===== src/rtl/periph_bus_arbiter.sv =====
// Two-master peripheral bus arbiter: IDLE -> ACCESS (slave strobe) -> RESP (ready pulse), 2-cycle latency.
// Requesters wait on req until ready; `define ARB_ROUND_ROBIN_EN for alternating grants, else M0 has fixed priority.
module periph_bus_arbiter #(
  parameter int         N_SLAVES = 4,
  parameter logic [7:0] SLV_BASE = 8'h80
) (
  input  logic                  clk_i,
  input  logic                  rst_i,
  input  logic                  m0_req_i,
  input  logic                  m0_we_i,
  input  logic [31:0]           m0_addr_i,
  input  logic [31:0]           m0_wdata_i,
  output logic [31:0]           m0_rdata_o,
  output logic                  m0_ready_o,
  input  logic                  m1_req_i,
  input  logic                  m1_we_i,
  input  logic [31:0]           m1_addr_i,
  input  logic [31:0]           m1_wdata_i,
  output logic [31:0]           m1_rdata_o,
  output logic                  m1_ready_o,
  output logic [N_SLAVES-1:0]   s_req_o,
  output logic                  s_we_o,
  output logic [31:0]           s_addr_o,
  output logic [31:0]           s_wdata_o,
  input  logic [32*N_SLAVES-1:0] s_rdata_i,
  output logic                  unmapped_o
);

  typedef enum logic [1:0] {IDLE = 2'd0, ACCESS = 2'd1, RESP = 2'd2} state_t;

  state_t              state_q;
  logic                grant_q;
  logic                we_q;
  logic                unmapped_q;
  logic [7:0]          sel_q;
  logic [N_SLAVES-1:0] s_req_q;
  logic                s_we_q;
  logic [31:0]         s_addr_q;
  logic [31:0]         s_wdata_q;
  logic [31:0]         m0_rdata_q;
  logic [31:0]         m1_rdata_q;
  logic                m0_ready_q;
  logic                m1_ready_q;
  logic                unmapped_o_q;
`ifdef ARB_ROUND_ROBIN_EN
  logic                last_q;
`endif

  logic                grant_d;
  logic                we_d;
  logic [31:0]         addr_d;
  logic [31:0]         wdata_d;
  logic [7:0]          sel_d;
  logic [N_SLAVES-1:0] dec_d;
  logic [31:0]         rdata_d;

  // grant_d is 1 when M1 wins; only consumed when at least one request is present
  always_comb begin
`ifdef ARB_ROUND_ROBIN_EN
    if (m0_req_i && m1_req_i) grant_d = ~last_q;
    else                      grant_d = ~m0_req_i;
`else
    grant_d = ~m0_req_i;
`endif
  end

  always_comb begin
    we_d    = grant_d ? m1_we_i    : m0_we_i;
    addr_d  = grant_d ? m1_addr_i  : m0_addr_i;
    wdata_d = grant_d ? m1_wdata_i : m0_wdata_i;
    sel_d   = addr_d[31:24] - SLV_BASE;
    dec_d   = '0;
    for (int i = 0; i < N_SLAVES; i++) begin
      if (sel_d == 8'(i)) dec_d[i] = 1'b1;
    end
  end

  // Unmapped slots never match, so their read data falls out as zero
  always_comb begin
    rdata_d = '0;
    for (int i = 0; i < N_SLAVES; i++) begin
      if (sel_q == 8'(i) && !we_q) rdata_d = s_rdata_i[32*i +: 32];
    end
  end

  always_ff @(posedge clk_i) begin
    if (rst_i) begin
      state_q      <= IDLE;
      grant_q      <= 1'b0;
      we_q         <= 1'b0;
      unmapped_q   <= 1'b0;
      sel_q        <= '0;
      s_req_q      <= '0;
      s_we_q       <= 1'b0;
      s_addr_q     <= '0;
      s_wdata_q    <= '0;
      m0_rdata_q   <= '0;
      m1_rdata_q   <= '0;
      m0_ready_q   <= 1'b0;
      m1_ready_q   <= 1'b0;
      unmapped_o_q <= 1'b0;
`ifdef ARB_ROUND_ROBIN_EN
      last_q       <= 1'b1;
`endif
    end else begin
      case (state_q)
        IDLE: begin
          if (m0_req_i || m1_req_i) begin
            state_q    <= ACCESS;
            grant_q    <= grant_d;
            we_q       <= we_d;
            sel_q      <= sel_d;
            unmapped_q <= (dec_d == '0);
            s_req_q    <= dec_d;
            s_we_q     <= we_d;
            s_addr_q   <= addr_d;
            s_wdata_q  <= wdata_d;
          end
        end
        ACCESS: begin
          state_q      <= RESP;
          s_req_q      <= '0;
          s_we_q       <= 1'b0;
          s_addr_q     <= '0;
          s_wdata_q    <= '0;
          m0_ready_q   <= ~grant_q;
          m1_ready_q   <= grant_q;
          m0_rdata_q   <= grant_q ? 32'h0 : rdata_d;
          m1_rdata_q   <= grant_q ? rdata_d : 32'h0;
          unmapped_o_q <= unmapped_q;
        end
        RESP: begin
          state_q      <= IDLE;
          m0_ready_q   <= 1'b0;
          m1_ready_q   <= 1'b0;
          m0_rdata_q   <= '0;
          m1_rdata_q   <= '0;
          unmapped_o_q <= 1'b0;
`ifdef ARB_ROUND_ROBIN_EN
          last_q       <= grant_q;
`endif
        end
        default: state_q <= IDLE;
      endcase
    end
  end

  assign s_req_o    = s_req_q;
  assign s_we_o     = s_we_q;
  assign s_addr_o   = s_addr_q;
  assign s_wdata_o  = s_wdata_q;
  assign m0_rdata_o = m0_rdata_q;
  assign m1_rdata_o = m1_rdata_q;
  assign m0_ready_o = m0_ready_q;
  assign m1_ready_o = m1_ready_q;
  assign unmapped_o = unmapped_o_q;

endmodule


===== config.mk =====
export PLATFORM = asap7
export DESIGN_NAME = periph_bus_arbiter
export DESIGN_NICKNAME = d
export VERILOG_FILES = /design/src/rtl/periph_bus_arbiter.sv
export SDC_FILE = /design/constraint.sdc
export NUM_CORES = 1
export LEC_CHECK = 0
export BUFFER_PORTS_ARGS = -buffer_cell BUFx2_ASAP7_75t_R
export CAP_MARGIN = 15
export CELL_PAD_IN_SITES_DETAIL_PLACEMENT = 0
export CELL_PAD_IN_SITES_GLOBAL_PLACEMENT = 2
export CORE_UTILIZATION = 31
export CORNER = TC
export DETAILED_ROUTE_END_ITERATION = 6
export PLACE_DENSITY_LB_ADDON = 0.2
export SLEW_MARGIN = 30
export SYNTH_ARGS = -nofsm -noshare
export SYNTH_HDL_FRONTEND = slang
export SYNTH_SLANG_ARGS = --single-unit

===== constraint.sdc =====
# times in ps, capacitances in fF
create_clock -name clk_i -period 410 [get_ports clk_i]
set_input_delay 82 -clock clk_i [delete_from_list [all_inputs] [get_ports clk_i]]
set_output_delay 82 -clock clk_i [all_outputs]
set_load 5 [all_outputs]

==> flow_metrics.env, run 1 <==
export IMPL_cp_max_fo=19
export IMPL_io_pin_count=398
export IMPL_route_vias_total=9785
export IMPL_port_buffers=397
export IMPL_start_kind="flip-flop"
export IMPL_dpl_cell_count=1383
export IMPL_fillers=1964
export IMPL_layout_commonest_cell="BUFx2"
export IMPL_intPower_uw=873
export IMPL_synth_top_cell_area_share_pct=38.5
export IMPL_grt_pass1_vias=9410
export IMPL_min_period_ps=319
export IMPL_cts_root_buf="BUFx4"
export IMPL_clkPwrFrac_pct=36.6
export IMPL_tightestPinTransition_ps=162
export IMPL_clkLatencyLatePin_ps=86
export IMPL_synth_area_um2=113
export IMPL_cts_buffers=17
export IMPL_post_route_period_util_pct=77.9
export IMPL_fin_cells=1415
export IMPL_cp_arrival_ps=394
export IMPL_synthDistinctLibCells=34
export IMPL_cts_resized=0
export IMPL_yosysWarnings=1
export IMPL_gr_usage_all_layers_pct=9.46
export IMPL_synth_area_top_cells="DFFHQNx1 (39%), AO21x1 (8.2%), AND2x2 (7.2%)"
export IMPL_maxCapViolations=0
export IMPL_synthCells=904
export IMPL_drc_errors=0
export IMPL_die_x_um=21.1
export IMPL_wl_per_cell_um=2.51
export IMPL_start_util_pct=31.4
export IMPL_power_density_nw_per_um2=8510
export IMPL_finalWirelength_mm=3.56
export IMPL_power_switching_share_pct=30.5
export IMPL_drt_iter0_drc=164
export IMPL_regArea_um2=43.4
export IMPL_detail_route_vias_per_cell=6.92
export IMPL_synth_largest_area_cell="DFFHQNx1"
export IMPL_final_cell_mix="BUFx2 (397), INVx1 (152), DFFHQNx1 (149)"
export IMPL_required_ps=484
export IMPL_nNetsFinal=1524
export IMPL_p_switching_uw=382
export IMPL_finalSetupTns_ps=0
export IMPL_synth_seq_cells=149
export IMPL_hold_viol_final=0
export IMPL_status="finished, final reports clean"
export IMPL_peakVddDrop_mv=3.22
export IMPL_reg2regPathDepth=4
export IMPL_max_clock_freq_mhz=3130
export IMPL_cts_tree="done"
export IMPL_path_clk_slew_ps=17
export IMPL_wl_m4_um=527
export IMPL_relSlewSlack_pct=49.2
export IMPL_firstDrtPassIters=4
export IMPL_rsz0062_at_grt="no"
export IMPL_holdBufCountCts=0
export IMPL_postCtsSetupBuffers=0
export IMPL_grt_max_degree=73
export IMPL_gp_congestion=0.555
export IMPL_fin_skew_ps=5.56
export IMPL_m2Wirelength_mm=1.34
export IMPL_seq_power_share_pct=38.3
export IMPL_end_kind="flip-flop"
export IMPL_drv_slew=0
export IMPL_pwr_share_comb_pct=25.1
export IMPL_core_area_um2=359
export IMPL_drive_above_1_share_pct=47.6
export IMPL_syn_area_per_cell_um2=0.125
export IMPL_grt_pass1_wl_mm=5.16
export IMPL_n_antenna_cell=0
export IMPL_cts_sinks=149
export IMPL_min_path_type="input port to flip-flop"
export IMPL_h_tree_depth=4
export IMPL_final_antenna_net_count=0
export IMPL_dieArea_um2=444
export IMPL_row_count=70
export IMPL_finalSetupViolations=0
export IMPL_area_delta_synth_final_pct=30.9
export IMPL_topRoutingLayerUsed="M5"
export IMPL_wl_m3_mm=1.48
export IMPL_yosysSeqAreaShare_pct=38.5
export IMPL_clk_path_buf_depth=2
export IMPL_multi_input_area_um2=56.7
export IMPL_hold_path_depth=2
export IMPL_die_y_um=21.1
export IMPL_crit_type="flip-flop to flip-flop"
export IMPL_synth_fp_nets=1166
export IMPL_cellLeakagePower_nw=130
export IMPL_dp_hpwl_mm=2.77
export IMPL_grt_remaining_overflow=0
metal layers:
metal	global-route usage [%]	vias to the layer above
M7	0	-
M6	0	0
M5	3.08	0
M4	6.62	209
M3	16.8	698
M2	20.3	5028
M1	-	3850
layout make-up:
cell class	instances	area share, %
timing repair buffer	413	20.6
multi-input combinational	526	38.4
inverter	155	4.62
tap	140	2.77
sequential	149	29.4
clock inverter	10	0.771
clock buffer	22	3.39
Yosys cell counts:
cell type and n:
INVx2 2, AOI221x1 14, BUFx2 56, AND3x1 19
BUFx6f 2, AO221x1 6, AND5x2 1, AO211x2 1
BUFx3 16, OR4x1 1, INVx1 153, OAI21x1 37
AND5x1 5, AO31x2 1, NAND2x2 1, AND4x2 1
AO22x1 13, OA21x2 7, AOI22x1 10, AOI21x1 3
AOI211x1 1, OAI22x1 47, XOR2x2 1, DFFHQNx1 149
OR3x1 12, AND4x1 3, OR2x2 16, OA211x2 36
AND2x2 93, AO32x1 50, NAND2x1 28, XNOR2x2 1
NOR2x1 12, AO21x1 106
power by group through the flow:
| stage | Clock (mW) | Sequential, mW | Combinational (mW) |
|---|---|---|---|
| finish | 0.459 | 0.481 | 0.315 |
| global route | 0.478 | 0.481 | 0.332 |
| CTS | 0.465 | 0.481 | 0.319 |
| detailed placement | 0 | 0.495 | 0.317 |
| global placement | 0 | 0.495 | 0.318 |
| floorplan | 0 | 0.493 | 0.232 |
cell families (layout without fill, tap and decap cells):
logic type | count (synthesis) | count (layout) | share of synthesized area [%]
buf+inv | 229 | 600 | 11.2
compound gates | 332 | 332 | 34.7
simple gates | 192 | 192 | 15.3
flops | 149 | 149 | 38.5
xor+xnor | 2 | 2 | 0.285
state kept, by name, summed over array words and instances, names as in the netlist:
signal	count
m1_rdata_o	32
unmapped_q	1
m0_rdata_o	32
s_we_o	1
m0_ready_o	1
s_addr_o	32
s_wdata_o	32
unmapped_o	1
we_q	1
state_q	2
s_req_o	4
sel_q	8
grant_q	1
m1_ready_o	1
worst paths after layout:
| kind | from | to | slack, ps |
|---|---|---|---|
| max | state_q[1] | m0_rdata_o[21] | 91 |
| max reg2reg | state_q[1] | m0_rdata_o[21] | 91 |
| min reg2reg | sel_q[2] | sel_q[2] | 51 |
| min | rst_i | unmapped_q | 24 |
through the flow:
stage	power (mW)	hold WS, ps	instance area [um2]	utilization (%)	worst slack, ps
after global placement	0.813	51.9	141	39.4	78.3
after CTS	1.26	20.4	148	41.1	91.8
after floorplan	0.725	50.1	113	-	147
final	1.26	24.4	148	41.1	90.6
after global routing	1.29	20.0	148	41.1	78.4
after detailed placement	0.813	51.9	141	39.4	74.8
worst max-delay path: stages (launching register included):
cell and delay, ps:
DFFHQNx1 87, XNOR2x2 73, NAND2x2 61, BUFx3 60, OAI22x1 20
No activity file was read; power rests on OpenSTA's default activity.
==> run 2, diff against run 1 <==
--- a/config.mk
+++ b/config.mk
@@ -9,7 +9,7 @@
 export CAP_MARGIN = 15
 export CELL_PAD_IN_SITES_DETAIL_PLACEMENT = 0
 export CELL_PAD_IN_SITES_GLOBAL_PLACEMENT = 2
-export CORE_UTILIZATION = 31
+export CORE_UTILIZATION = 26
 export CORNER = TC
 export DETAILED_ROUTE_END_ITERATION = 6
 export PLACE_DENSITY_LB_ADDON = 0.2
==> constraint.sdc (replaced) <==
# times in ps, capacitances in fF
create_clock -name clk_i -period 270 [get_ports clk_i]
set_input_delay 54 -clock clk_i [delete_from_list [all_inputs] [get_ports clk_i]]
set_output_delay 54 -clock clk_i [all_outputs]
set_load 5 [all_outputs]
==> run 2 against run 1 <==
Compared with the run above: die area grew 17%; fmax rose by 22%; non-clock buffer count is 68 higher; sequential share of layout area down 1.3 points; via count increased by 2.1%; worst hold slack got worse by 18 ps; flip-flop and latch count is the same; cell area grew 4.5%; clock power grew 60%; largest cell class unchanged.
==> flow_metrics.env, run 2 (synthesis gave the netlist of run 1 again) <==
export IMPL_status="finished, final reports clean"
export IMPL_dp_hpwl_mm=3.04
export IMPL_cts_buffers=17
export IMPL_fin_cells=1495
export IMPL_cts_sinks=149
export IMPL_placed_area_um2=145
export IMPL_dpl_cell_count=1421
export IMPL_finalSetupTns_ps=0
export IMPL_pwr_share_comb_pct=25.6
export IMPL_gr_usage_all_layers_pct=8.74
export IMPL_drv_slew=0
export IMPL_wl_m4_um=591
export IMPL_detail_route_vias_per_cell=6.68
export IMPL_grt_pass1_vias=9561
export IMPL_row_count=76
export IMPL_max_clock_freq_mhz=3820
export IMPL_min_period_ps=262
export IMPL_finalInstanceArea_um2=154
export IMPL_firstDrtPassIters=4
export IMPL_grt_max_degree=43
export IMPL_drive_above_1_share_pct=50.3
export IMPL_clk_path_buf_depth=2
export IMPL_n_antenna_cell=0
export IMPL_final_cell_mix="BUFx2 (441), INVx1 (152), DFFHQNx1 (148)"
export IMPL_port_buffers=397
export IMPL_required_ps=347
export IMPL_cellLeakagePower_nw=139
export IMPL_nNetsFinal=1592
export IMPL_cts_root_buf="BUFx4"
export IMPL_dieArea_um2=521
export IMPL_maxCapViolations=0
export IMPL_start_kind="flip-flop"
export IMPL_rsz0062_at_grt="no"
export IMPL_peakVddDrop_mv=4.91
export IMPL_m2Wirelength_mm=1.44
export IMPL_p_switching_uw=561
export IMPL_finalWirelength_mm=3.82
export IMPL_final_antenna_net_count=0
export IMPL_cp_arrival_ps=339
export IMPL_seq_power_share_pct=37.2
export IMPL_end_kind="flip-flop"
export IMPL_area_delta_synth_final_pct=36.8
export IMPL_grt_pass1_wl_mm=5.63
export IMPL_drc_errors=0
export IMPL_cp_max_fo=41
export IMPL_grt_remaining_overflow=0
export IMPL_path_clk_slew_ps=15
export IMPL_layout_commonest_cell="BUFx2"
export IMPL_intPower_mw=1.41
export IMPL_fin_skew_ps=5.41
export IMPL_h_tree_depth=4
export IMPL_cts_tree="done"
export IMPL_core_area_um2=427
export IMPL_drt_iter0_drc=191
export IMPL_power_density_nw_per_um2=12800
export IMPL_gp_congestion=0.565
export IMPL_power_switching_share_pct=28.4
export IMPL_finalSetupViolations=0
export IMPL_die_y_um=22.8
export IMPL_min_path_type="input port to flip-flop"
export IMPL_relSlewSlack_pct=69.1
export IMPL_start_util_pct=26.4
export IMPL_clkLatencyLatePin_ps=86
export IMPL_tightestPinTransition_ps=98.9
export IMPL_wl_m3_mm=1.60
export IMPL_clkPwrFrac_pct=37.2
export IMPL_route_vias_total=9994
export IMPL_hold_viol_final=0
export IMPL_io_pin_count=398
export IMPL_wl_per_cell_um=2.55
export IMPL_crit_type="flip-flop to flip-flop"
export IMPL_post_route_period_util_pct=96.9
export IMPL_die_x_um=22.8
## run 2: per-stage QoR
stage	worst slack (ps)	util, %	power, mW	hold slack, ps
global placement	15.7	33.9	1.25	51.9
finish	8.33	36.1	1.97	6.59
detailed placement	16.5	33.9	1.25	52.3
CTS	12.2	35.9	1.99	0.284
floorplan	20.9	-	1.10	50.1
global route	1.69	36.1	2.03	0.0781
## run 2: final timing paths
path	from	endpoint	slack, ps	cells past startpoint
max	state_q[0]	s_addr_o[15]	8	5
min	m1_addr_i[20]	s_addr_o[20]	7	3
max reg2reg	state_q[0]	s_addr_o[15]	8	5
min reg2reg	sel_q[6]	sel_q[6]	52	1
## run 2: final cells by class
class,count,area [um2]
Clock buffer,31,6.23
Clock inverter,1,0.0729
Fill cell,2245,272
Inverter,155,6.82
Multi-Input combinational cell,526,56.7
Sequential cell,149,43.5
Tap cell,152,4.43
Timing Repair Buffer,481,36.5
## run 2: repair_timing
action,CTS,global route
endpoints found under the hold margin,26,16
setup endpoints to repair,0,7
setup buffers,0,0
hold buffers,26,16
gates resized for setup,0,1
## run 2: critical path, stage by stage, from the launching register on
cell,delay [ps]
DFFHQNx2,77
INVx1,34
NAND2x1,17
AND2x2,24
BUFx6f,24
OA211x2,58
## run 2: power groups by stage
stage / Sequential, mW / Combinational [mW] / Clock (mW)
after CTS: 0.733 / 0.507 / 0.746
after global placement: 0.754 / 0.501 / 0
after detailed placement: 0.754 / 0.498 / 0
after floorplan: 0.748 / 0.353 / 0
final: 0.733 / 0.505 / 0.734
after global routing: 0.734 / 0.532 / 0.767
## run 2: layer usage
layer,GRT usage (%),up-vias
M5,2.88,2
M1,-,3986
M4,7.03,199
M7,0,-
M3,15.4,685
M6,0,0
M2,18.1,5122
==> run 3, diff against run 2 <==
--- a/config.mk
+++ b/config.mk
@@ -7,9 +7,9 @@
 export LEC_CHECK = 0
 export BUFFER_PORTS_ARGS = -buffer_cell BUFx2_ASAP7_75t_R
 export CAP_MARGIN = 15
-export CELL_PAD_IN_SITES_DETAIL_PLACEMENT = 0
-export CELL_PAD_IN_SITES_GLOBAL_PLACEMENT = 2
-export CORE_UTILIZATION = 26
+export CELL_PAD_IN_SITES_DETAIL_PLACEMENT = 1
+export CELL_PAD_IN_SITES_GLOBAL_PLACEMENT = 1
+export CORE_UTILIZATION = 33
 export CORNER = TC
 export DETAILED_ROUTE_END_ITERATION = 6
 export PLACE_DENSITY_LB_ADDON = 0.2
==> run 3 against run 2 <==
Compared with the run above: wire length shrank 6.1%; register-to-register slack is essentially flat; cell area shrank 0.55%.
==> flow_metrics.env, run 3 (synthesis gave the netlist of run 1 again) <==
export IMPL_fin_skew_ps=5.37
export IMPL_max_clock_freq_mhz=3810
export IMPL_io_pin_count=398
export IMPL_regToRegSetupSlack_ps=7
export IMPL_route_vias_total=10300
export IMPL_rsz0062_at_grt="no"
export IMPL_cts_sinks=149
export IMPL_finalWirelength_mm=3.58
export IMPL_placed_area_um2=144
export IMPL_drc_errors=0
export IMPL_post_route_period_util_pct=97.3
export IMPL_path_clk_slew_ps=17
export IMPL_crit_type="flip-flop to flip-flop"
export IMPL_clk_path_buf_depth=2
export IMPL_hold_viol_final=0
export IMPL_peakVddDrop_mv=4.44
export IMPL_drt_iter0_drc=215
export IMPL_cp_top_family="simple AND/OR/NAND/NOR gates"
export IMPL_finalInstanceArea_um2=153
export IMPL_drv_slew=0
export IMPL_cp_arrival_ps=341
export IMPL_status="finished, final reports clean"
export IMPL_gp_congestion=0.581
export IMPL_crit_path_cell_trace="AND4x2, AND5x2, BUFx6f, AOI221x1, OA211x2"
export IMPL_cts_tree="done"
export IMPL_crit_buf_inv=1
export IMPL_core_area_um2=338
export IMPL_relSlewSlack_pct=61.8
export IMPL_fin_ws_ps=7.42
export IMPL_use_m2_pct=21.6
export IMPL_end_kind="flip-flop"
export IMPL_start_kind="flip-flop"
export IMPL_tightestPinTransition_ps=122
export IMPL_clkLatencyLatePin_ps=86
export IMPL_finalSetupTns_ps=0
export IMPL_cts_buffers=17
export IMPL_port_buffers=397
export IMPL_detail_route_vias_per_cell=6.97
export IMPL_start_util_pct=33.3
export IMPL_h_tree_depth=4
export IMPL_final_antenna_net_count=0
export IMPL_m3_usage_pct=17.7
export IMPL_post_place_ws_ps=8.52
export IMPL_required_ps=348
export IMPL_firstDrtPassIters=4
export IMPL_dp_hpwl_mm=2.78
export IMPL_area_delta_synth_final_pct=36.0
export IMPL_slowest_delay_ps=58
export IMPL_drive_above_1_share_pct=50.1
export IMPL_min_path_type="input port to flip-flop"
export IMPL_row_count=68
export IMPL_dieArea_um2=419
export IMPL_nNetsFinal=1587
export IMPL_grt_most_used_layer="M2"
export IMPL_grtUsagem4_pct=7.22
export IMPL_n_antenna_cell=0
export IMPL_cellLeakagePower_nw=138
export IMPL_cts_root_buf="BUFx4"
export IMPL_final_cell_mix="BUFx2 (443), INVx1 (151), DFFHQNx1 (149)"
export IMPL_gr_usage_all_layers_pct=10.1
export IMPL_layout_commonest_cell="BUFx2"
export IMPL_die_y_um=20.5
export IMPL_slowest_stage="DFFHQNx1"
export IMPL_min_period_ps=263
export IMPL_cp_max_fo=24
export IMPL_die_x_um=20.5
export IMPL_finalSetupViolations=0
export IMPL_grt_pass1_vias=9887
export IMPL_wl_per_cell_um=2.43
export IMPL_grt_max_degree=73
export IMPL_maxCapViolations=0
export IMPL_grt_remaining_overflow=0
export IMPL_power_density_nw_per_um2=12500
export IMPL_grt_pass1_wl_mm=5.23
-- run 3: layout make-up --
type                       instances  area [um2]
fill                            2355         185
multi-input combinational        526        56.8
sequential                       149        43.4
timing repair buffer             476        36.1
inverter                         155        6.84
clock buffer                      21        4.75
tap                              136        3.97
clock inverter                    10        1.41
-- run 3: power by group --
group / internal (mW) / total (mW) / switching (mW) / leakage (nW)
clock: 0.395 / 0.682 / 0.287 / 8.44
combinational: 0.227 / 0.504 / 0.276 / 96.1
sequential: 0.708 / 0.731 / 0.0226 / 33.1
-- run 3: stage by stage --
step	util [%]	cells	power (mW)	hold WS (ps)
6_report	45.4	1473	1.92	6.65
5_1_grt	45.4	1473	1.97	0.0266
4_1_cts	44.9	1453	1.92	0.344
3_5_place_dp	42.5	1395	1.24	52.3
3_3_place_gp	42.5	1395	1.24	51.6
2_1_floorplan	-	904	1.10	50.1
-- run 3: tightest hold or removal path, cell delays in order --
cell	delay, ps
BUFx2	15
AO21x1	18
AO32x1	19
-- run 3: timing repair --
item / in CTS / in global routing
hold buffers: 27 / 18
setup endpoints to repair: 0 / 23
gates resized for setup: 0 / 3
setup buffers: 0 / 2
hold endpoints to repair: 27 / 18
-- run 3: worst paths after layout --
check,start,cells after the start,endpoint
max,sel_q[2],5,m0_rdata_o[27]
min,m1_wdata_i[7],3,s_wdata_o[7]
min reg2reg,sel_q[6],1,sel_q[6]
max reg2reg,sel_q[2],5,m0_rdata_o[27]
-- run 3: per-layer routing --
| metal | vias up | share of wire (%) | wire length (um) |
|---|---|---|---|
| M1 | 3975 | - | - |
| M2 | 5356 | 37 | 1310 |
| M3 | 726 | 41 | 1480 |
| M4 | 211 | 16 | 582 |
| M5 | 2 | 5.8 | 209 |
| M6 | 0 | 0 | 0 |
| M7 | - | 0 | 0 |
